The PDK used here is IHP SG13G2 with a modified .lib file: the timing, capacitance and power values were changed, while the .lef, .gds and wire RC files are unchanged. All results below are for the modified .lib, and differ from what the original PDK gives.

### config.mk
export PLATFORM = ihp-sg13g2
export DESIGN_NAME = delay_timer_arbiter
export DESIGN_NICKNAME = d
export VERILOG_FILES = /design/src/rtl/delay_timer_arbiter.sv
export SDC_FILE = /design/constraint.sdc
export NUM_CORES = 1
export LEC_CHECK = 0
export BUFFER_PORTS_ARGS = -buffer_cell sg13g2_buf_2
export CAP_MARGIN = 25
export CORE_ASPECT_RATIO = 0.9
export CORE_MARGIN = 22
export CORE_UTILIZATION = 44
export DETAILED_ROUTE_END_ITERATION = 8
export LIB_FILES = /design/modified/sg13g2_stdcell_typ_1p20V_25C.lib
export PLACE_DENSITY = 0.8
export SLEW_MARGIN = 10
export SYNTH_ARGS = -nofsm -noshare
export SYNTH_HDL_FRONTEND = slang
export SYNTH_SLANG_ARGS = --single-unit
export TNS_END_PERCENT = 1
### constraint.sdc
create_clock -name clk -period 1 [get_ports clk]
set_input_delay 0.15 -clock clk [delete_from_list [all_inputs] [get_ports clk]]
set_output_delay 0.15 -clock clk [all_outputs]
set_load 0.01 [all_outputs]
### src/rtl/delay_timer_arbiter.sv
// Round-robin arbiter sharing one down-counting delay timer among N_REQ requesters.
// A granted requester has its delay loaded, counted down to zero, then receives a done pulse.
module delay_timer_arbiter #(
  parameter int N_REQ = 4,
  parameter int WIDTH = 8
) (
  input  logic                     clk,
  input  logic                     rst,
  input  logic [N_REQ-1:0]         req,
  input  logic [N_REQ*WIDTH-1:0]   delay,
  output logic [N_REQ-1:0]         gnt,
  output logic [N_REQ-1:0]         done,
  output logic                     busy,
  output logic [WIDTH-1:0]         count
);

  localparam int IDX_W = (N_REQ > 1) ? $clog2(N_REQ) : 1;

  typedef enum logic [1:0] {
    IDLE,
    RUN,
    DONE
  } state_t;

  state_t             state;
  state_t             state_next;
  logic [IDX_W-1:0]   rr_ptr;
  logic [IDX_W-1:0]   rr_ptr_next;
  logic [IDX_W-1:0]   winner;
  logic [IDX_W-1:0]   winner_next;
  logic [IDX_W-1:0]   after_winner;
  logic [N_REQ-1:0]   gnt_next;
  logic [N_REQ-1:0]   done_next;
  logic [WIDTH-1:0]   count_next;
  logic               busy_next;

  logic [IDX_W-1:0]   pick;
  logic               pick_valid;
  logic [IDX_W-1:0]   scan_idx;
  logic [WIDTH-1:0]   load_delay;

  // First requester at or above rr_ptr, wrapping around modulo N_REQ.
  always_comb begin
    pick       = '0;
    pick_valid = 1'b0;
    scan_idx   = '0;
    for (int i = 0; i < N_REQ; i++) begin
      scan_idx = IDX_W'((int'(rr_ptr) + i) % N_REQ);
      if (!pick_valid && req[scan_idx]) begin
        pick       = scan_idx;
        pick_valid = 1'b1;
      end
    end
  end

  always_comb begin
    load_delay = '0;
    for (int i = 0; i < N_REQ; i++) begin
      if (pick == IDX_W'(i)) begin
        load_delay = delay[i*WIDTH +: WIDTH];
      end
    end
  end

  assign after_winner = (winner == IDX_W'(N_REQ - 1)) ? '0 : winner + IDX_W'(1);

  always_comb begin
    state_next  = state;
    gnt_next    = gnt;
    done_next   = '0;
    count_next  = count;
    rr_ptr_next = rr_ptr;
    winner_next = winner;

    case (state)
      IDLE: begin
        gnt_next = '0;
        if (pick_valid) begin
          state_next  = RUN;
          winner_next = pick;
          gnt_next    = N_REQ'(1) << pick;
          count_next  = load_delay;
        end
      end

      RUN: begin
        // A dropped request abandons the service silently; the pointer still moves past it.
        if (!req[winner]) begin
          state_next  = IDLE;
          gnt_next    = '0;
          count_next  = '0;
          rr_ptr_next = after_winner;
        end else if (count != '0) begin
          count_next = count - WIDTH'(1);
        end else begin
          state_next = DONE;
          done_next  = gnt;
        end
      end

      DONE: begin
        state_next  = IDLE;
        gnt_next    = '0;
        rr_ptr_next = after_winner;
      end

      default: begin
        state_next = IDLE;
        gnt_next   = '0;
      end
    endcase
  end

  assign busy_next = (state_next != IDLE);

  always_ff @(posedge clk or posedge rst) begin
    if (rst) begin
      state  <= IDLE;
      gnt    <= '0;
      done   <= '0;
      busy   <= 1'b0;
      count  <= '0;
      rr_ptr <= '0;
      winner <= '0;
    end else begin
      state  <= state_next;
      gnt    <= gnt_next;
      done   <= done_next;
      busy   <= busy_next;
      count  <= count_next;
      rr_ptr <= rr_ptr_next;
      winner <= winner_next;
    end
  end

  a_gnt_onehot0: assert property (@(posedge clk) disable iff (rst) $onehot0(gnt));
  a_done_onehot0: assert property (@(posedge clk) disable iff (rst) $onehot0(done));
  a_done_matches_gnt: assert property (@(posedge clk) disable iff (rst) (done != '0) |-> (done == gnt));
  a_busy_tracks_gnt: assert property (@(posedge clk) disable iff (rst) busy == (gnt != '0));

endmodule

### ihp-sg13g2_excerpts/config.mk
# From ihp-sg13g2/config.mk (excerpt)
# The design's config.mk overrides what is set with ?=.
export DONT_USE_CELLS += \
sg13g2_lgcp_1 \
sg13g2_sighold \
sg13g2_slgcp_1 \
sg13g2_dfrbp_2
export MIN_ROUTING_LAYER    ?= Metal2
export MAX_ROUTING_LAYER    ?= Metal5
### ihp-sg13g2_excerpts/tech.lef
# From ihp-sg13g2/lef/sg13g2_tech.lef (excerpt)
LAYER Metal2
  TYPE ROUTING ;
  DIRECTION VERTICAL ;
  PITCH 0.48 ;
  WIDTH 0.20 ;
END Metal2
LAYER Metal3
  TYPE ROUTING ;
  DIRECTION HORIZONTAL ;
  PITCH 0.42 ;
  WIDTH 0.20 ;
END Metal3
LAYER Metal4
  TYPE ROUTING ;
  DIRECTION VERTICAL ;
  PITCH 0.48 ;
  WIDTH 0.20 ;
END Metal4
LAYER Metal5
  TYPE ROUTING ;
  DIRECTION HORIZONTAL ;
  PITCH 0.42 ;
  WIDTH 0.20 ;
END Metal5
# From ihp-sg13g2/lef/sg13g2_stdcell.lef (excerpt)
SITE CoreSite
  CLASS CORE ;
  SIZE 0.48 BY 3.78 ;
END CoreSite
### ihp-sg13g2_excerpts/setRC.tcl
# From ihp-sg13g2/setRC.tcl (excerpt)
# Resistance in kohm and capacitance in pF, per um of wire. Final timing uses extracted values instead.
set_layer_rc -layer Metal2 -resistance 2.53519E-03 -capacitance 1.69121E-04
set_layer_rc -layer Metal3 -resistance 1.54329E-03 -capacitance 1.82832E-04
set_layer_rc -layer Metal4 -resistance 6.31424E-04 -capacitance 1.66454E-04
set_layer_rc -layer Metal5 -resistance 6.84051E-04 -capacitance 8.57431E-05
set_wire_rc -signal -resistance 2.07259E-03 -capacitance 1.73072E-04
set_wire_rc -clock -resistance 2.48603E-03 -capacitance 1.44812E-04
### ihp-sg13g2_excerpts/modified/cells.lib
/* modified .lib: these are not the original PDK's values */
/* An excerpt, not the whole library; the values are the modified ones that the flow read. Cells:
   for some kinds of gate, the type with the most instances after synthesis (run 1). Some cells of
   the worst setup path after synthesis (run 1) are included. Delay tables are given for some arcs
   of that path, cut to the rows and columns near its slews and loads. Where several tables fit an
   arc's edges, the slowest sets its delay; tables that set no delay on this path are left out. The
   other tables are samples, cut to their first index points. Everything else is left out. */
/* /design/modified/sg13g2_stdcell_typ_1p20V_25C.lib (modified) */
library (sg13g2_stdcell_typ_1p20V_25C) {
  delay_model : table_lookup;
  capacitive_load_unit (1,pf);
  leakage_power_unit : "1pW";
  time_unit : "1ns";
  voltage_unit : "1V";
  input_threshold_pct_fall : 50;
  input_threshold_pct_rise : 50;
  nom_voltage : 1.2;
  output_threshold_pct_fall : 50;
  output_threshold_pct_rise : 50;
  slew_lower_threshold_pct_fall : 20;
  slew_lower_threshold_pct_rise : 20;
  slew_upper_threshold_pct_fall : 80;
  slew_upper_threshold_pct_rise : 80;
  power_lut_template (POWER_7x7ds1) {
    variable_1 : input_transition_time;
    variable_2 : total_output_net_capacitance;
  }
  lu_table_template (TIMING_DELAY_7x7ds1) {
    variable_1 : input_net_transition;
    variable_2 : total_output_net_capacitance;
  }
  power_lut_template (passive_POWER_7x1ds1) {
    variable_1 : input_transition_time;
  }
  cell (sg13g2_a21oi_1) {
    area : 9.072;
    cell_leakage_power : 123.635;
    pin (Y) {
      direction : "output";
      function : "!((A1*A2)+B1)";
      max_capacitance : 0.3;
    }
    pin (A1) {
      direction : "input";
      capacitance : 0.00452088;
    }
    pin (A2) {
      direction : "input";
      capacitance : 0.00457424;
    }
    pin (B1) {
      direction : "input";
      capacitance : 0.00431743;
    }
  }
  cell (sg13g2_a221oi_1) {
    area : 14.5152;
    pin (Y) {
      direction : "output";
      function : "!((A1*A2)+(B1*B2)+C1)";
      max_capacitance : 0.3;
      timing () {
        related_pin : "B1";
        timing_sense : negative_unate;
        timing_type : combinational;
        when : "(A1 * !A2 * B2 * !C1)";
        cell_rise (TIMING_DELAY_7x7ds1) {
          index_1 ("0.0186, 0.0966, 0.174");
          index_2 ("0.001, 0.0234");
          values ( \
            "0.069668, 0.216249", \
            "0.0891366, 0.237944", \
            "0.103358, 0.256899" \
          );
        }
      }
    }
    pin (A1) {
      direction : "input";
      capacitance : 0.00444983;
    }
    pin (A2) {
      direction : "input";
      capacitance : 0.00450371;
    }
    pin (B1) {
      direction : "input";
      capacitance : 0.00438679;
    }
    pin (B2) {
      direction : "input";
      capacitance : 0.00453089;
    }
    pin (C1) {
      direction : "input";
      capacitance : 0.00428385;
    }
  }
  cell (sg13g2_and2_1) {
    area : 9.072;
    cell_leakage_power : 82.566;
    pin (X) {
      direction : "output";
      function : "(A*B)";
      max_capacitance : 0.3;
      timing () {
        related_pin : "A";
        timing_sense : positive_unate;
        timing_type : combinational;
        cell_rise (TIMING_DELAY_7x7ds1) {
          index_1 ("0.0186, 0.0966, 0.174");
          index_2 ("0.001, 0.0234, 0.039");
          values ( \
            "0.052375, 0.106715, 0.14124", \
            "0.0778049, 0.132914, 0.167379", \
            "0.0944927, 0.150254, 0.184898" \
          );
        }
      }
    }
    pin (A) {
      direction : "input";
      capacitance : 0.00256799;
    }
    pin (B) {
      direction : "input";
      capacitance : 0.00256148;
    }
  }
  cell (sg13g2_buf_4) {
    area : 14.5152;
    cell_leakage_power : 188.918;
    pin (X) {
      direction : "output";
      function : "A";
      max_capacitance : 1.2;
    }
    pin (A) {
      direction : "input";
      capacitance : 0.00466471;
    }
  }
  cell (sg13g2_buf_8) {
    area : 23.5872;
    pin (X) {
      direction : "output";
      function : "A";
      max_capacitance : 2.4;
      timing () {
        related_pin : "A";
        timing_sense : positive_unate;
        timing_type : combinational;
        cell_rise (TIMING_DELAY_7x7ds1) {
          index_1 ("0.174, 0.3294, 0.6408, 1.263");
          index_2 ("0.001, 0.1872");
          values ( \
            "0.111179, 0.182601", \
            "0.144613, 0.22023", \
            "0.190711, 0.27531", \
            "0.253338, 0.354509" \
          );
        }
      }
    }
    pin (A) {
      direction : "input";
      capacitance : 0.0107929;
    }
  }
  cell (sg13g2_dfrbpq_1) {
    area : 48.9888;
    cell_leakage_power : 423.728;
    pin (Q) {
      direction : "output";
      function : "IQ";
      max_capacitance : 0.3;
      timing () {
        related_pin : "CLK";
        timing_sense : non_unate;
        timing_type : rising_edge;
        cell_rise (TIMING_DELAY_7x7ds1) {
          index_1 ("0.0186, 0.0966, 0.174");
          index_2 ("0.001, 0.0234");
          values ( \
            "0.0937872, 0.132934", \
            "0.11633, 0.155821", \
            "0.131731, 0.17115" \
          );
        }
      }
    }
    pin (CLK) {
      direction : "input";
      capacitance : 0.004293;
      internal_power () {
        rise_power (passive_POWER_7x1ds1) {
          index_1 ("0.0186, 0.0966, 0.174");
          values ( \
            "0.012041, 0.0116199, 0.0116487" \
          );
        }
      }
    }
    pin (D) {
      direction : "input";
      capacitance : 0.00220041;
    }
    pin (RESET_B) {
      direction : "input";
      capacitance : 0.00788432;
    }
    ff (IQ,IQN) {
      clear : "RESET_B'";
      clocked_on : "CLK";
      next_state : "D";
    }
  }
  cell (sg13g2_inv_1) {
    area : 5.4432;
    cell_leakage_power : 44.1022;
    pin (Y) {
      direction : "output";
      function : "!(A)";
      max_capacitance : 0.3;
      timing () {
        related_pin : "A";
        timing_sense : negative_unate;
        timing_type : combinational;
        cell_rise (TIMING_DELAY_7x7ds1) {
          index_1 ("0.0186, 0.0966");
          index_2 ("0.001, 0.0234");
          values ( \
            "0.0133671, 0.055183", \
            "0.0258917, 0.0827964" \
          );
        }
      }
    }
    pin (A) {
      direction : "input";
      capacitance : 0.00309685;
    }
  }
  cell (sg13g2_mux4_1) {
    area : 38.1024;
    cell_leakage_power : 353.381;
    pin (X) {
      direction : "output";
      function : "(A0*(!S0*!S1))+(A1*(S0*!S1))+(A2*(!S0*S1))+(A3*(S0*S1))";
      max_capacitance : 0.3;
      timing () {
        related_pin : "A0";
        timing_sense : positive_unate;
        timing_type : combinational;
        cell_rise (TIMING_DELAY_7x7ds1) {
          index_1 ("0.0186, 0.0966, 0.174");
          index_2 ("0.001, 0.0234");
          values ( \
            "0.10587, 0.167225", \
            "0.131243, 0.192703", \
            "0.152462, 0.214651" \
          );
        }
      }
    }
    pin (A0) {
      direction : "input";
      capacitance : 0.00306064;
    }
    pin (A1) {
      direction : "input";
      capacitance : 0.00303571;
    }
    pin (A2) {
      direction : "input";
      capacitance : 0.00305916;
    }
    pin (A3) {
      direction : "input";
      capacitance : 0.00312709;
    }
    pin (S0) {
      direction : "input";
      capacitance : 0.00907366;
    }
    pin (S1) {
      direction : "input";
      capacitance : 0.00551985;
    }
  }
  cell (sg13g2_nand3b_1) {
    area : 12.7008;
    cell_leakage_power : 127.798;
    pin (Y) {
      direction : "output";
      function : "!(!A_N*B*C)";
      max_capacitance : 0.3;
      timing () {
        related_pin : "C";
        timing_sense : negative_unate;
        timing_type : combinational;
        cell_fall (TIMING_DELAY_7x7ds1) {
          index_1 ("0.0186, 0.0966");
          index_2 ("0.001, 0.0234, 0.039");
          values ( \
            "0.0499948, 0.162938, 0.240307", \
            "0.070734, 0.188369, 0.266153" \
          );
        }
      }
      internal_power () {
        related_pin : "C";
        rise_power (POWER_7x7ds1) {
          index_1 ("0.0186, 0.0966");
          index_2 ("0.001, 0.0234, 0.039");
          values ( \
            "0.00343316, 0.00345706, 0.00340703", \
            "0.00314617, 0.00331127, 0.00328728" \
          );
        }
      }
    }
    pin (A_N) {
      direction : "input";
      capacitance : 0.00331161;
    }
    pin (B) {
      direction : "input";
      capacitance : 0.0044299;
    }
    pin (C) {
      direction : "input";
      capacitance : 0.00445486;
    }
  }
  cell (sg13g2_nor2b_2) {
    area : 12.7008;
    pin (Y) {
      direction : "output";
      function : "!(A+!B_N)";
      max_capacitance : 0.6;
      timing () {
        related_pin : "B_N";
        timing_sense : positive_unate;
        timing_type : combinational;
        cell_fall (TIMING_DELAY_7x7ds1) {
          index_1 ("0.0186, 0.0966");
          index_2 ("0.001, 0.0468, 0.078");
          values ( \
            "0.0721511, 0.13367, 0.170883", \
            "0.110045, 0.172646, 0.209928" \
          );
        }
      }
    }
    pin (A) {
      direction : "input";
      capacitance : 0.00606867;
    }
    pin (B_N) {
      direction : "input";
      capacitance : 0.0028681;
    }
  }
  cell (sg13g2_nor3_1) {
    area : 9.072;
    cell_leakage_power : 55.1488;
    pin (Y) {
      direction : "output";
      function : "!(A+B+C)";
      max_capacitance : 0.3;
    }
    pin (A) {
      direction : "input";
      capacitance : 0.00322175;
    }
    pin (B) {
      direction : "input";
      capacitance : 0.00323382;
    }
    pin (C) {
      direction : "input";
      capacitance : 0.00310167;
    }
  }
  cell (sg13g2_o21ai_1) {
    area : 9.072;
    cell_leakage_power : 83.5824;
    pin (Y) {
      direction : "output";
      function : "!((A1+A2)*B1)";
      max_capacitance : 0.3;
      timing () {
        related_pin : "A2";
        timing_sense : negative_unate;
        timing_type : combinational;
        cell_rise (TIMING_DELAY_7x7ds1) {
          index_1 ("0.0186, 0.0966");
          index_2 ("0.0234, 0.039");
          values ( \
            "0.229346, 0.34316", \
            "0.267112, 0.381299" \
          );
        }
      }
      internal_power () {
        related_pin : "B1";
        rise_power (POWER_7x7ds1) {
          index_1 ("0.0186, 0.0966, 0.174");
          index_2 ("0.001, 0.0234");
          values ( \
            "0.00238207, 0.00310443", \
            "0.00216635, 0.00277245", \
            "0.00237491, 0.00256898" \
          );
        }
      }
    }
    pin (A1) {
      direction : "input";
      capacitance : 0.00519219;
    }
    pin (A2) {
      direction : "input";
      capacitance : 0.00514452;
    }
    pin (B1) {
      direction : "input";
      capacitance : 0.00494283;
    }
  }
  cell (sg13g2_or3_1) {
    area : 12.7008;
    pin (X) {
      direction : "output";
      function : "(A+B+C)";
      max_capacitance : 0.3;
      timing () {
        related_pin : "A";
        timing_sense : positive_unate;
        timing_type : combinational;
        cell_rise (TIMING_DELAY_7x7ds1) {
          index_1 ("0.0186, 0.0966, 0.174");
          index_2 ("0.001, 0.0234, 0.039");
          values ( \
            "0.0374427, 0.0766743, 0.102026", \
            "0.0611564, 0.100617, 0.125945", \
            "0.0772786, 0.117372, 0.142679" \
          );
        }
      }
    }
    pin (A) {
      direction : "input";
      capacitance : 0.0035541;
    }
    pin (B) {
      direction : "input";
      capacitance : 0.00346285;
    }
    pin (C) {
      direction : "input";
      capacitance : 0.00329222;
    }
  }
  cell (sg13g2_or4_1) {
    area : 14.5152;
    cell_leakage_power : 134.038;
    pin (X) {
      direction : "output";
      function : "(A+B+C+D)";
      max_capacitance : 0.3;
    }
    pin (A) {
      direction : "input";
      capacitance : 0.00354535;
    }
    pin (B) {
      direction : "input";
      capacitance : 0.0034211;
    }
    pin (C) {
      direction : "input";
      capacitance : 0.00337621;
    }
    pin (D) {
      direction : "input";
      capacitance : 0.00326374;
    }
  }
  cell (sg13g2_xnor2_1) {
    area : 14.5152;
    cell_leakage_power : 114.913;
    pin (Y) {
      direction : "output";
      function : "!(A^B)";
      max_capacitance : 0.3;
      timing () {
        related_pin : "A";
        timing_sense : non_unate;
        timing_type : combinational;
        cell_rise (TIMING_DELAY_7x7ds1) {
          index_1 ("0.0186, 0.0966");
          index_2 ("0.001, 0.0234");
          values ( \
            "0.0473246, 0.162181", \
            "0.0712859, 0.190167" \
          );
        }
      }
    }
    pin (A) {
      direction : "input";
      capacitance : 0.00770185;
    }
    pin (B) {
      direction : "input";
      capacitance : 0.00697098;
    }
  }
}
Results with the modified .lib:
# Word-level counts from Yosys, hierarchy flattened
# Cells that the tools add are included.
# word_totals
regBits	23
latchBits	0
ramBits	0
rom_bits	0
inputBits	38
out_inout_bits	17
word_cells	81
n_memories	0
# op_classes
addsub	5
multipliers	0
div	0
order_cmp	5
n_eq_ne	9
shift	1
n_mux	39
bitwise	0
n_reduce_logical	15
# op_table
operator	n
two-way mux 8 bit	7
two-way mux 4 bit	5
two-way mux 2 bit	9
case mux 8 bit (2 select lines)	1
less-than comparator 2 x 3 -> 1 bit (second input constant)	5
binary-select mux 1 bit (select 2 bit)	5
two-way mux 1 bit	9
== test 2 bit (second input constant)	4
case mux 2 bit (2 select lines)	2
case mux 4 bit (2 select lines)	1
nonzero test 8 bit	1
subtractor 8 x 1 -> 8 bit (second input constant)	1
nonzero test 2 bit	3
adder 2 x 1 -> 2 bit (second input constant)	2
adder 2 bit (second input constant)	2
== test 2 x 1 -> 1 bit (second input constant)	2
logical NOT 2 bit	2
inequality test 2 bit (second input constant)	2
AND reduction 2 bit	2
<< shifter 1 x 2 -> 4 bit (first input constant)	1
logical AND 1 bit	3
logical NOT 1 bit	3
inequality test 3 bit (second input constant)	1
AND reduction 3 bit	1

# Longest topological paths before layout
# Gate-level depths: netlist (run 1).
# logic_depth
ltp_word	19
depth_mapped	6
depth_no_buf	5

# Worst setup path before layout (run 1)
# OpenSTA, ideal clock, no wires.
# synth_timing
path_type	input port to flip-flop
from	input port req[0]
to	register count[3]
setup_ns	0.068
arrival_time_ns	0.908
path_slack_ns	0.024
stages	6
n_path_buf	1
cell_sequence	nor2b_2 > o21ai_1 > buf_8 > nand3b_1 > a221oi_1 > or3_1
# synth_via
elab_chain_len	19
word_cells_on_any_way	38
classes_between	eq/ne (5); mux (25); reduce/logical (8)
# synth_lines
item	line	rtl
start: declaration	9	input logic [N_REQ-1:0] req,
binary-select mux 1 bit (select 2 bit)	49	if (!pick_valid && req[scan_idx]) begin
two-way mux 1 bit (implied by the code)	49	
two-way mux 1 bit	49	
logical NOT 1 bit	49	
logical AND 1 bit	49	
two-way mux 1 bit	49	
logical NOT 1 bit	49	
logical AND 1 bit	49	
two-way mux 1 bit	49	
logical NOT 1 bit	49	
logical AND 1 bit	49	
two-way mux 2 bit	49	
logical NOT 2 bit	59	if (pick == IDX_W'(i)) begin
two-way mux 8 bit (4 in a row)	59	
two-way mux 8 bit	78	if (pick_valid) begin
case mux 8 bit (2 select lines)	75	case (state)
end signal: assignment	130	count <= count_next;
end: declaration	14	output logic [WIDTH-1:0] count
# Several ways; a longest one is shown, not always the timed one. The select of a mux whose other input is x is not followed.
# A chain may end at the register's enable or synchronous reset.

# Worst setup path after layout (run 1)
# layout_timing
from	register rr_ptr[1]
to	register count[5]
# layout_via
elab_chain_len	19
word_cells_on_any_way	37
classes_between	add/sub (3); eq/ne (4); mux (22); reduce/logical (8)
# layout_lines
item	line	rtl
start: declaration	27	logic [IDX_W-1:0] rr_ptr;
start signal: assignment	131	rr_ptr <= rr_ptr_next;
parallel branches: the longest is 19 deep, another holds adder 2 x 1 -> 2 bit	n/a	
# Several ways; the timed one is not identified. The select of a mux whose other input is x is not followed.

# Cells and area after synthesis (run 1), for the excerpt's cell types
# synth_cell_usage
cell	n	area_um2
o21ai_1	28	254.0
dfrbpq_1	23	1126.7
nand3b_1	15	190.5
a21oi_1	15	136.1
inv_1	13	70.8
a221oi_1	8	116.1
nor3_1	7	63.5
buf_4	6	87.1
and2_1	6	54.4
or4_1	5	72.6
or3_1	4	50.8
nor2b_2	3	38.1
mux4_1	2	76.2
buf_8	1	23.6
xnor2_1	1	14.5
other types (17)	54	513.4
total	191	2888.5

# Cell delays on the worst setup path before layout (run 1)
# OpenSTA, ideal clock, no wires.
# synth_launch
path_type	input port to flip-flop
input_arrival_ns	0.1500
# synth_path_arcs
cell	pins	edges	input_slew_ns	output_load_pF	arc_delay_ns
nor2b_2	B_N to Y	fall to fall	0.0000	0.0133	0.0796
o21ai_1	A2 to Y	fall to rise	0.0390	0.0295	0.2839
buf_8	A to X	rise to rise	0.3392	0.0464	0.1646
nand3b_1	C to Y	rise to fall	0.0466	0.0044	0.0748
a221oi_1	B1 to Y	fall to rise	0.0542	0.0036	0.0955
or3_1	A to X	rise to rise	0.0845	0.0022	0.0596
# synth_capture
arrival_time_ns	0.9079
t_required_ns	0.9318
path_slack_ns	0.0240

Results with the modified .lib:
==> flow_summary.ini, run 1 <==
[power]
seq_power_share = 0.417
powerDensity_nw_per_um2 = 1350
leakagePower_nw = 151
pwr-share-clk = 0.101
fin_total_pwr_mw = 5.20
comb_power_share = 0.483
ir_drop_v = 0.00793
p_switching_mw = 1.78
swShare = 0.343
p_int_mw = 3.41

[synthesis]
yosysUniqueCellTypes = 32
yosysWarnings = 1
ys_seq_area_frac = 0.390
syn_nets = 229
netlist_instances = 191
syn_area_per_cell_sq_um = 15.1
ys_ff_latch = 23
synth_area_sq_um = 2890

[clocking]
cts.htree.levels = 2
clockRootBuffer = buf_4
cts_buffers = 5
cts_buffer_depth = 2
cts_hold_buf = 0
clk_latency_ns = 0.19
cts_tree = built
cts.sinks = 23
clkSlewWorstSetupHoldPaths_ns = 0.05

[drt]
drc = 0
wl_per_cell_microns = 24.1
first_pass_iters = 4
drt-initial-drc-count = 76
vias = 1769
avgViaCountPerCell = 6.02
wirelength_microns = 7070
ant_nets = 0

[critical_path]
end_kind = flip-flop
critPathLaunchType = flip-flop
r2r_slack_ns = 0.06
critPathArrivalTime_ns = 1.05
cp_top_family = compound AO/OA/AOI/OAI gates
reg2reg_depth = 6
max_stage_delay_ns = 0.20
crit_type = reg -> reg
cp.buffers_inverters = 1
r2r_end = count[5]
crit_required_ns = 1.11
cp_cell_sequence = nand2_1 > a221oi_1 > buf_8 > or2_1 > mux4_1 > o21ai_1
r2r_start = rr_ptr[1]
cp_max_fo = 8
cp_slowest_cell = mux4_1

[global_routing]
antenna_found_initial = 0
grt_max_degree = 9
grt_pass1_vias = 1766
grt_pass1_wl_microns = 10700
grt-ovfl-total = 0
grt_usage = 0.0615

[sta]
drv_fanout = 0
relSlewSlack = 0.913
max_clock_freq_mhz = 1070
setup_viol = 0
slew_viol_final = 0
period_share = 0.937
finClkSkew_ns = 0.00568
period_needed_ns = 0.937
hold_violations = 0
tightest_slew_ns = 0.219
rsz0062_at_grt = yes

[final_layout]
diodes = 0
n_fill_cell = 369
layout.nets = 333
area_growth_pct = 32.8
multi_input_area_sq_um = 1550
final_core_util = 0.597
drive_gt1_frac = 0.293
final_cells = 294
seqCellArea_sq_um = 1130

[min_path]
hold_path_class = reg -> reg
hold_end = done[3]
holdPathStages = 1
min-delay-start = gnt[3]

[floorplan]
coreArea_sq_um = 6420
n_tap_cell = 0
core.rowCount = 20
die_area_sq_um = 15600
die-width_microns = 129
io_pins = 55
initial_utilization = 0.450
die_h_microns = 121

[placement]
placed_cells = 281
dpl.hpwl_microns = 5840
io_buffers = 54
globalplace.congestion = 0.566

[run]
maxCapViolCount = 0

[status]
status = completed
[repair_timing]
| action | 4_1_cts | 5_1_grt |
|---|---|---|
| setup endpoints to repair | 7 | 10 |
| resized for setup | 0 | 4 |
| setup buffers | 1 | 6 |
| pin swaps | 1 | 2 |
[per-stage QoR]
step | setup TNS [ns] | area [sq um] | hold WS [ns] | setup WS (ns)
after floorplan | 0 | 2890 | 0.185 | 0.0240
after global placement | -0.542 | 3670 | 0.180 | -0.0772
after detailed placement | -1.26 | 3670 | 0.180 | -0.141
after CTS | 0 | 3780 | 0.189 | 0.0240
after global routing | -0.0615 | 3840 | 0.193 | -0.0184
final | 0 | 3840 | 0.186 | 0.0634
[power by group through the flow]
stage	clock [mW]	sequential [mW]	combinational, mW
finish	0.523	2.17	2.51
global route	0.576	2.20	2.71
CTS	0.536	2.14	2.45
detailed placement	0	2.16	2.42
global placement	0	2.15	2.38
floorplan	0	2.17	1.56
[registers in the layout, summed over array words and instances, names as in the netlist]
name and flops:
winner 2, count 8, state 2, rr_ptr 2, done 4, busy 1, gnt 4
[how the worst max path moves through the flow]
| stage | slack [ns] | start | cells past startpoint | endpoint |
|---|---|---|---|---|
| final | 0.06 | rr_ptr[1] | 6 | count[5] |
| after global routing | -0.02 | rr_ptr[0] | 8 | count[4] |
| after CTS | 0.02 | rr_ptr[1] | 6 | count[5] |
| after detailed placement | -0.14 | req[0] | 6 | count[4] |
| after global placement | -0.08 | req[0] | 9 | count[0] |
| after floorplan | 0.02 | req[0] | 6 | count[3] |
[cell usage after synthesis, drive strengths merged]
cell     n  area, sq um
a21o     3         38.1
a21oi   16          151
a221oi   8          116
a22oi    1         10.8
and2     6         54.4
and4     1         14.5
buf     12          152
dfrbpq  23         1130
inv     13         70.8
mux4     2         76.2
nand2    9         65.3
nand2b   5         45.4
nand3    9         81.6
nand3b  15          191
nand4    3         32.7
nor2     7         50.8
nor2b    4         47.2
nor3     8         79.8
nor4     4         54.4
o21ai   28          254
or2      4         38.1
or3      4         50.8
or4      5         72.6
xnor2    1         14.5
[final cells by class]
type	instances	share of cell area
Multi-Input combinational cell	143	0.404
Sequential cell	23	0.295
Inverter	13	0.0184
Clock buffer	6	0.0227
Timing Repair Buffer	109	0.260
[placed cells by master (no fill, tap or decap)]
master,Yosys,routed
a22oi_1,1,1
or2_1,3,3
or2_2,1,1
dfrbpq_1,23,21
nor3_2,1,1
dfrbpq_2,0,2
nor4_1,3,2
buf_8,1,4
buf_2,3,62
mux4_1,2,2
o21ai_1,28,28
nand2_1,9,9
inv_1,13,13
buf_1,2,39
a21oi_1,15,15
and4_1,1,1
nor2_1,7,7
and2_1,6,6
or3_1,4,4
nor3_1,7,7
nand4_1,3,3
nor2b_2,3,3
a21o_1,3,3
a21oi_2,1,1
nor4_2,1,2
a221oi_1,8,8
nor2b_1,1,1
buf_4,6,10
nand3_1,9,9
or4_1,5,5
nand2b_1,5,5
nand3b_1,15,15
xnor2_1,1,1
[metal layers]
layer	vias up	track usage	wire length, microns
Metal5	-	0	0
Metal4	0	0.000616	218
Metal3	49	0.109	3550
Metal2	789	0.140	3300
Metal1	931	-	-
[cell families after synthesis]
family,share of synthesized area
and+or+nand+nor,0.304
AOI/OAI and AO/OA,0.197
buffers and inverters,0.0773
xor gates and xnor gates,0.00503
muxes,0.0264
DFF,0.390
Note: power is estimated with default switching activity, not from simulation.
==> inputs of run 2 (changes only) <==
--- a/config.mk
+++ b/config.mk
@@ -13,7 +13,6 @@
 export DETAILED_ROUTE_END_ITERATION = 8
 export LIB_FILES = /design/modified/sg13g2_stdcell_typ_1p20V_25C.lib
 export PLACE_DENSITY = 0.8
-export SLEW_MARGIN = 10
 export SYNTH_ARGS = -nofsm -noshare
 export SYNTH_HDL_FRONTEND = slang
 export SYNTH_SLANG_ARGS = --single-unit
==> constraint.sdc (replaced) <==
create_clock -name clk -period 0.85 [get_ports clk]
set_input_delay 0.1275 -clock clk [delete_from_list [all_inputs] [get_ports clk]]
set_output_delay 0.1275 -clock clk [all_outputs]
set_load 0.01 [all_outputs]
Results with the modified .lib:
==> run 2 against run 1 <==
Against the previous run:
- the flow now finishes with violations (setup timing)
- non-clock buffer count grew 19
- worst setup slack lost 0.13 ns
- count of clock-buffer cells in the layout is the same
- cell count grew 6.5%
- critical path type unchanged
==> flow_summary.ini, run 2 (synthesized netlist as in run 1, its figures left out) <==
[status]
status = complete, but fails checks
violations = setup timing

[power]
swShare = 0.338
pwr-share-clk = 0.094
comb_power_share = 0.538
leakagePower_nw = 141
ir_drop_v = 0.0147
seq_power_share = 0.368
p_int_mw = 4.34
p_switching_mw = 2.21
powerDensity_nw_per_um2 = 1610

[critical_path]
end_kind = flip-flop
reg2reg_depth = 8
critPathArrivalTime_ns = 1.03
r2r_end = count[7]
r2r_start = rr_ptr[0]
crit_type = reg -> reg
cp.buffers_inverters = 3
max_stage_delay_ns = 0.14
cp_top_family = buffers and inverters
critPathLaunchType = flip-flop
cp_max_fo = 8
cp_slowest_cell = buf_4
cp_cell_sequence = nor2b_2 > buf_2 > o21ai_1 > buf_4 > buf_8 > nand3b_1 > a221oi_1 > or3_1
critical_path.startpoint = rr_ptr[0]
r2r_slack_ns = -0.06
crit_required_ns = 0.97

[clocking]
cts.htree.levels = 2
clk_latency_ns = 0.19
cts_tree = built
clkSlewWorstSetupHoldPaths_ns = 0.05
cts_buffer_depth = 2
clockRootBuffer = buf_4
cts.sinks = 23
cts_buffers = 5

[final_layout]
reg.largest.list = count (8), done (4), gnt (4)
layout.nets = 352
diodes = 0
final_core_util = 0.634
multi_input_area_sq_um = 1560
layout_common_cells = buf_2 (70), buf_1 (45), o21ai_1 (28)
fin_area_sq_um = 4080
drive_gt1_frac = 0.332
n_fill_cell = 352
final_common_cell = buf_2
largest_reg_flops = 8
seqCellArea_sq_um = 1130
area_growth_pct = 41.1
regMostFlops = count

[global_routing]
grt-ovfl-total = 0
grt_pass1_wl_microns = 11500
grt_max_degree = 9
antenna_found_initial = 0
grt_pass1_vias = 1863
grt_usage = 0.0663

[drt]
drt-initial-drc-count = 87
first_pass_iters = 4
drc = 0
route.metal4.wl_microns = 286
metal3_length_microns = 3620
metal2_length_microns = 3540
wirelength_microns = 7450
vias = 1872
ant_nets = 0
avgViaCountPerCell = 5.98
wl_per_cell_microns = 23.8

[floorplan]
n_tap_cell = 0
die-width_microns = 129
die_area_sq_um = 15600
core.rowCount = 20
initial_utilization = 0.450
coreArea_sq_um = 6420
die_h_microns = 121
io_pins = 55

[run]
maxCapViolCount = 0

[sta]
slew_viol_final = 0
period_needed_ns = 0.913
relSlewSlack = 0.908
hold_violations = 0
drv_fanout = 0
finClkSkew_ns = 0.00489
hold_slack_ns = 0.178
period_share = 1.07
rsz0062_at_grt = yes
max_clock_freq_mhz = 1090
setup_viol = 8
layout_setup_ws_ns = -0.0635
tightest_slew_ns = 0.231

[min_path]
hold_path_class = in -> async

[placement]
globalplace.congestion = 0.570
io_buffers = 54
postPlaceCellArea_sq_um = 3840
place_ws_ns = -0.260
dpl.hpwl_microns = 6100
run 2: cell count changes in the layout (fill, tap and decap cells not counted), moves of 2 or more:
cell / previous run / this run
buf_8: 4 / 8
nand2_1: 9 / 7
nand2_2: 0 / 2
buf_2: 62 / 70
buf_1: 39 / 45
run 2: per-layer routing:
layer,GRT usage,part of all wire,vias up
Metal1,-,-,969
Metal2,0.155,0.48,838
Metal3,0.115,0.49,65
Metal4,0,0.038,0
Metal5,0,0,-
run 2: layout make-up:
type / instances / area share
multi-input cells: 143 / 0.384
inverters: 13 / 0.0174
clock buffers: 6 / 0.0214
repair buffers: 128 / 0.300
flip-flops and latches: 23 / 0.277
run 2: per-stage QoR:
stage | std cells | power, mW | setup TNS (ns)
global route | 313 | 6.92 | -1.24
detailed placement | 301 | 5.64 | -4.13
CTS | 313 | 6.38 | -0.551
finish | 313 | 6.55 | -0.409
floorplan | 191 | 4.39 | -0.661
global placement | 301 | 5.58 | -3.40
run 2: power by group through the flow:
stage | Clock [mW] | Sequential (mW) | Combinational, mW
2_1_floorplan | 0 | 2.55 | 1.84
3_3_place_gp | 0 | 2.42 | 3.16
3_5_place_dp | 0 | 2.42 | 3.22
4_1_cts | 0.629 | 2.40 | 3.35
5_1_grt | 0.663 | 2.45 | 3.80
6_report | 0.614 | 2.41 | 3.52
run 2: what timing repair did:
| action | 4_1_cts | 5_1_grt |
|---|---|---|
| resized for setup | 9 | 13 |
| setup buffers | 6 | 0 |
| hold buffers | 0 | 0 |
| gates cloned | 0 | 0 |
| pin swaps | 7 | 13 |
| endpoints found under the setup margin | 15 | 21 |
run 2: worst max path at each step:
stage | end | depth (start not counted) | slack [ns]
6_report | count[7] | 8 | -0.06
5_1_grt | count[2] | 8 | -0.14
4_1_cts | count[7] | 8 | -0.07
3_5_place_dp | count[2] | 6 | -0.26
3_3_place_gp | count[5] | 8 | -0.25
2_1_floorplan | count[3] | 6 | -0.10
==> inputs of run 3 (changes only) <==
--- a/config.mk
+++ b/config.mk
@@ -5,6 +5,7 @@
 export SDC_FILE = /design/constraint.sdc
 export NUM_CORES = 1
 export LEC_CHECK = 0
+export ABC_AREA = 1
 export BUFFER_PORTS_ARGS = -buffer_cell sg13g2_buf_2
 export CAP_MARGIN = 25
 export CORE_ASPECT_RATIO = 0.9
@@ -12,7 +13,7 @@
 export CORE_UTILIZATION = 44
 export DETAILED_ROUTE_END_ITERATION = 8
 export LIB_FILES = /design/modified/sg13g2_stdcell_typ_1p20V_25C.lib
-export PLACE_DENSITY = 0.8
+export PLACE_DENSITY = 0.79
 export SYNTH_ARGS = -nofsm -noshare
 export SYNTH_HDL_FRONTEND = slang
 export SYNTH_SLANG_ARGS = --single-unit
Results with the modified .lib:
==> run 3 against run 2 <==
Against the previous run:
- the flow still finishes with violations (setup timing)
- fmax decreased by 19%
- die area increased by 8.8%
- critical path depth increased by 6
- area after synthesis increased by 14%
- cell count increased by 22%
- synthesized cell count increased by 39%
- utilization decreased by 0.71 points
- wire length decreased by 2.9%
- non-clock buffer count decreased by 9
- highest routed layer unchanged
==> flow_summary.ini, run 3 <==
[synthesis]
syn_nets = 303
synth_most_common_cell = nand2_1
ys_seq_area_frac = 0.343
ys.flop_type = dfrbpq_1
yosysUniqueCellTypes = 28
synth_area_leader_cell = dfrbpq_1
syn_area_per_cell_sq_um = 12.4
ys_ff_latch = 23
yosysWarnings = 1
synth_area_sq_um = 3290
synth.top_cells.by_count = nand2_1 (60), inv_1 (40), dfrbpq_1 (23)
netlist_instances = 265
synth_top_area_frac = 0.343
yosys-top-cells-area = dfrbpq_1 (34%), nand2_1 (13%), inv_1 (6.6%)

[drt]
drc = 0
ant_nets = 0
first_pass_iters = 4
drt-initial-drc-count = 84
wl_per_cell_microns = 19.0
wirelength_microns = 7230
avgViaCountPerCell = 5.06
vias = 1927

[global_routing]
grt_pass1_vias = 1992
grt_usage = 0.0607
grt-ovfl-total = 0
antenna_found_initial = 0
grt_pass1_wl_microns = 11700
grt_max_degree = 9

[critical_path]
r2r_start = rr_ptr[0]
r2r_end = count[4]
critPathLaunchType = flip-flop
r2r_slack_ns = -0.27
reg2reg_depth = 14
cp_cell_sequence = buf_8 > nand2_2 > nand2_2 > nor2_2 > nand2_2 > or2_1 > nand3_1 > nand2_2 > buf_8 > or3_1 > nand2_1 > or2_1 > nand2_1 > a21oi_1
crit_required_ns = 0.97
end_kind = flip-flop
critPathArrivalTime_ns = 1.25
cp_max_fo = 8
crit_type = reg -> reg
cp.buffers_inverters = 2
max_stage_delay_ns = 0.13
cp_slowest_cell = dfrbpq_2
worstSetupPathDepth = 14
crit_top_cell = nand2_2
cp_top_family = simple AND/OR/NAND/NOR gates

[final_layout]
largest_reg_flops = 8
fin_area_sq_um = 4520
final_cells = 381
layout_common_cells = buf_2 (68), nand2_1 (42), inv_1 (38)
diodes = 0
layout.nets = 420
final_common_cell = buf_2
area_growth_pct = 37.5
n_fill_cell = 400
reg.largest.list = count (8), done (4), gnt (4)
drive_gt1_frac = 0.383
regMostFlops = count

[clocking]
cts_tree = built
cts_buffer_depth = 2
cts.sinks = 23
cts_hold_buf = 0
cts_buffers = 5
clockRootBuffer = buf_4
clkSlewWorstSetupHoldPaths_ns = 0.05
clk_latency_ns = 0.19
cts.htree.levels = 2

[sta]
relSlewSlack = 0.902
tightest_slew_ns = 0.247
slew_viol_final = 0
finClkSkew_ns = 0.00438
rsz0062_at_grt = yes
max_clock_freq_mhz = 889
layout_setup_ws_ns = -0.274
period_needed_ns = 1.12
drv_fanout = 0
period_share = 1.32
setup_viol = 22
hold_violations = 0

[placement]
io_buffers = 54
placed_cells = 371
globalplace.congestion = 0.560
dpl.hpwl_microns = 5980
postPlaceCellArea_sq_um = 4210
place_ws_ns = -0.343

[floorplan]
die-width_microns = 135
die_area_sq_um = 17000
die_h_microns = 126
n_tap_cell = 0
io_pins = 55
core.rowCount = 21
coreArea_sq_um = 7200
initial_utilization = 0.456

[min_path]
hold_end = done[3]
hold_path_class = reg -> reg
min-delay-start = gnt[3]
holdPathStages = 2

[status]
status = complete, but fails checks
violations = setup timing

[run]
maxCapViolCount = 0
-- run 3: cell types whose count changed in the layout (fill, tap and decap cells not counted), sizes merged, moves of 8 or more --
| cell | delta |
|---|---|
| a221oi | -8 |
| buf | -9 |
| inv | +31 |
| nand2 | +57 |
| nand3 | +12 |
| nand3b | -14 |
| nor2 | +15 |
| o21ai | -15 |
| or2 | +10 |
| or3 | +12 |
-- run 3: cells by family (layout without fill, tap and decap cells) --
group / after synthesis / after routing / share of synthesized area
mux: 1 / 1 / 0.00552
simple gates: 150 / 150 / 0.411
buf+inv: 53 / 169 / 0.125
compound gates: 35 / 35 / 0.103
flops: 23 / 23 / 0.343
xor+xnor: 3 / 3 / 0.0133
-- run 3: area by class of cell --
class	count	area (sq um)	share of cell area
Multi-Input combinational cell	189	1850	0.409
Timing Repair Buffer	119	1200	0.265
Sequential cell	23	1130	0.250
Inverter	44	254	0.0562
Clock buffer	6	87.1	0.0193
-- run 3: timing repair --
| action | CTS | global route |
|---|---|---|
| endpoints found under the setup margin | 22 | 23 |
| hold endpoints to repair | 0 | 0 |
| pin swaps | 12 | 18 |
| setup buffers | 3 | 1 |
| resized for setup | 26 | 20 |
-- run 3: per-layer routing --
layer	share of wire	vias to the layer above	track usage	wire length [microns]
Metal3	0.46	15	0.101	3340
Metal5	0	-	0	0
Metal4	0.013	0	0	92
Metal2	0.53	831	0.147	3800
Metal1	-	1081	-	-
-- run 3: per-stage QoR --
step	setup TNS, ns	hold slack, ns	utilization
floorplan	-2.60	0.194	-
global placement	-4.44	0.193	0.585
detailed placement	-4.91	0.196	0.585
CTS	-3.27	0.202	0.614
global route	-5.41	0.212	0.627
finish	-3.61	0.200	0.627
-- run 3: worst max-delay path by stage --
stage          startpoint       end
3_5_place_dp       req[3]  count[3]
3_3_place_gp       req[3]  count[3]
6_report        rr_ptr[0]  count[4]
4_1_cts         rr_ptr[0]  count[0]
2_1_floorplan    count[0]  count[1]
5_1_grt         rr_ptr[0]  count[4]
-- run 3: worst min-delay path: stages (launching register included) --
cell,delay [ns]
dfrbpq_1,0.11
inv_1,0.03
nor3_1,0.04
Power of run 3 is left out: the tool's default activity adds up to more than one toggle a clock period on the data nets, which glitch-free logic cannot reach.
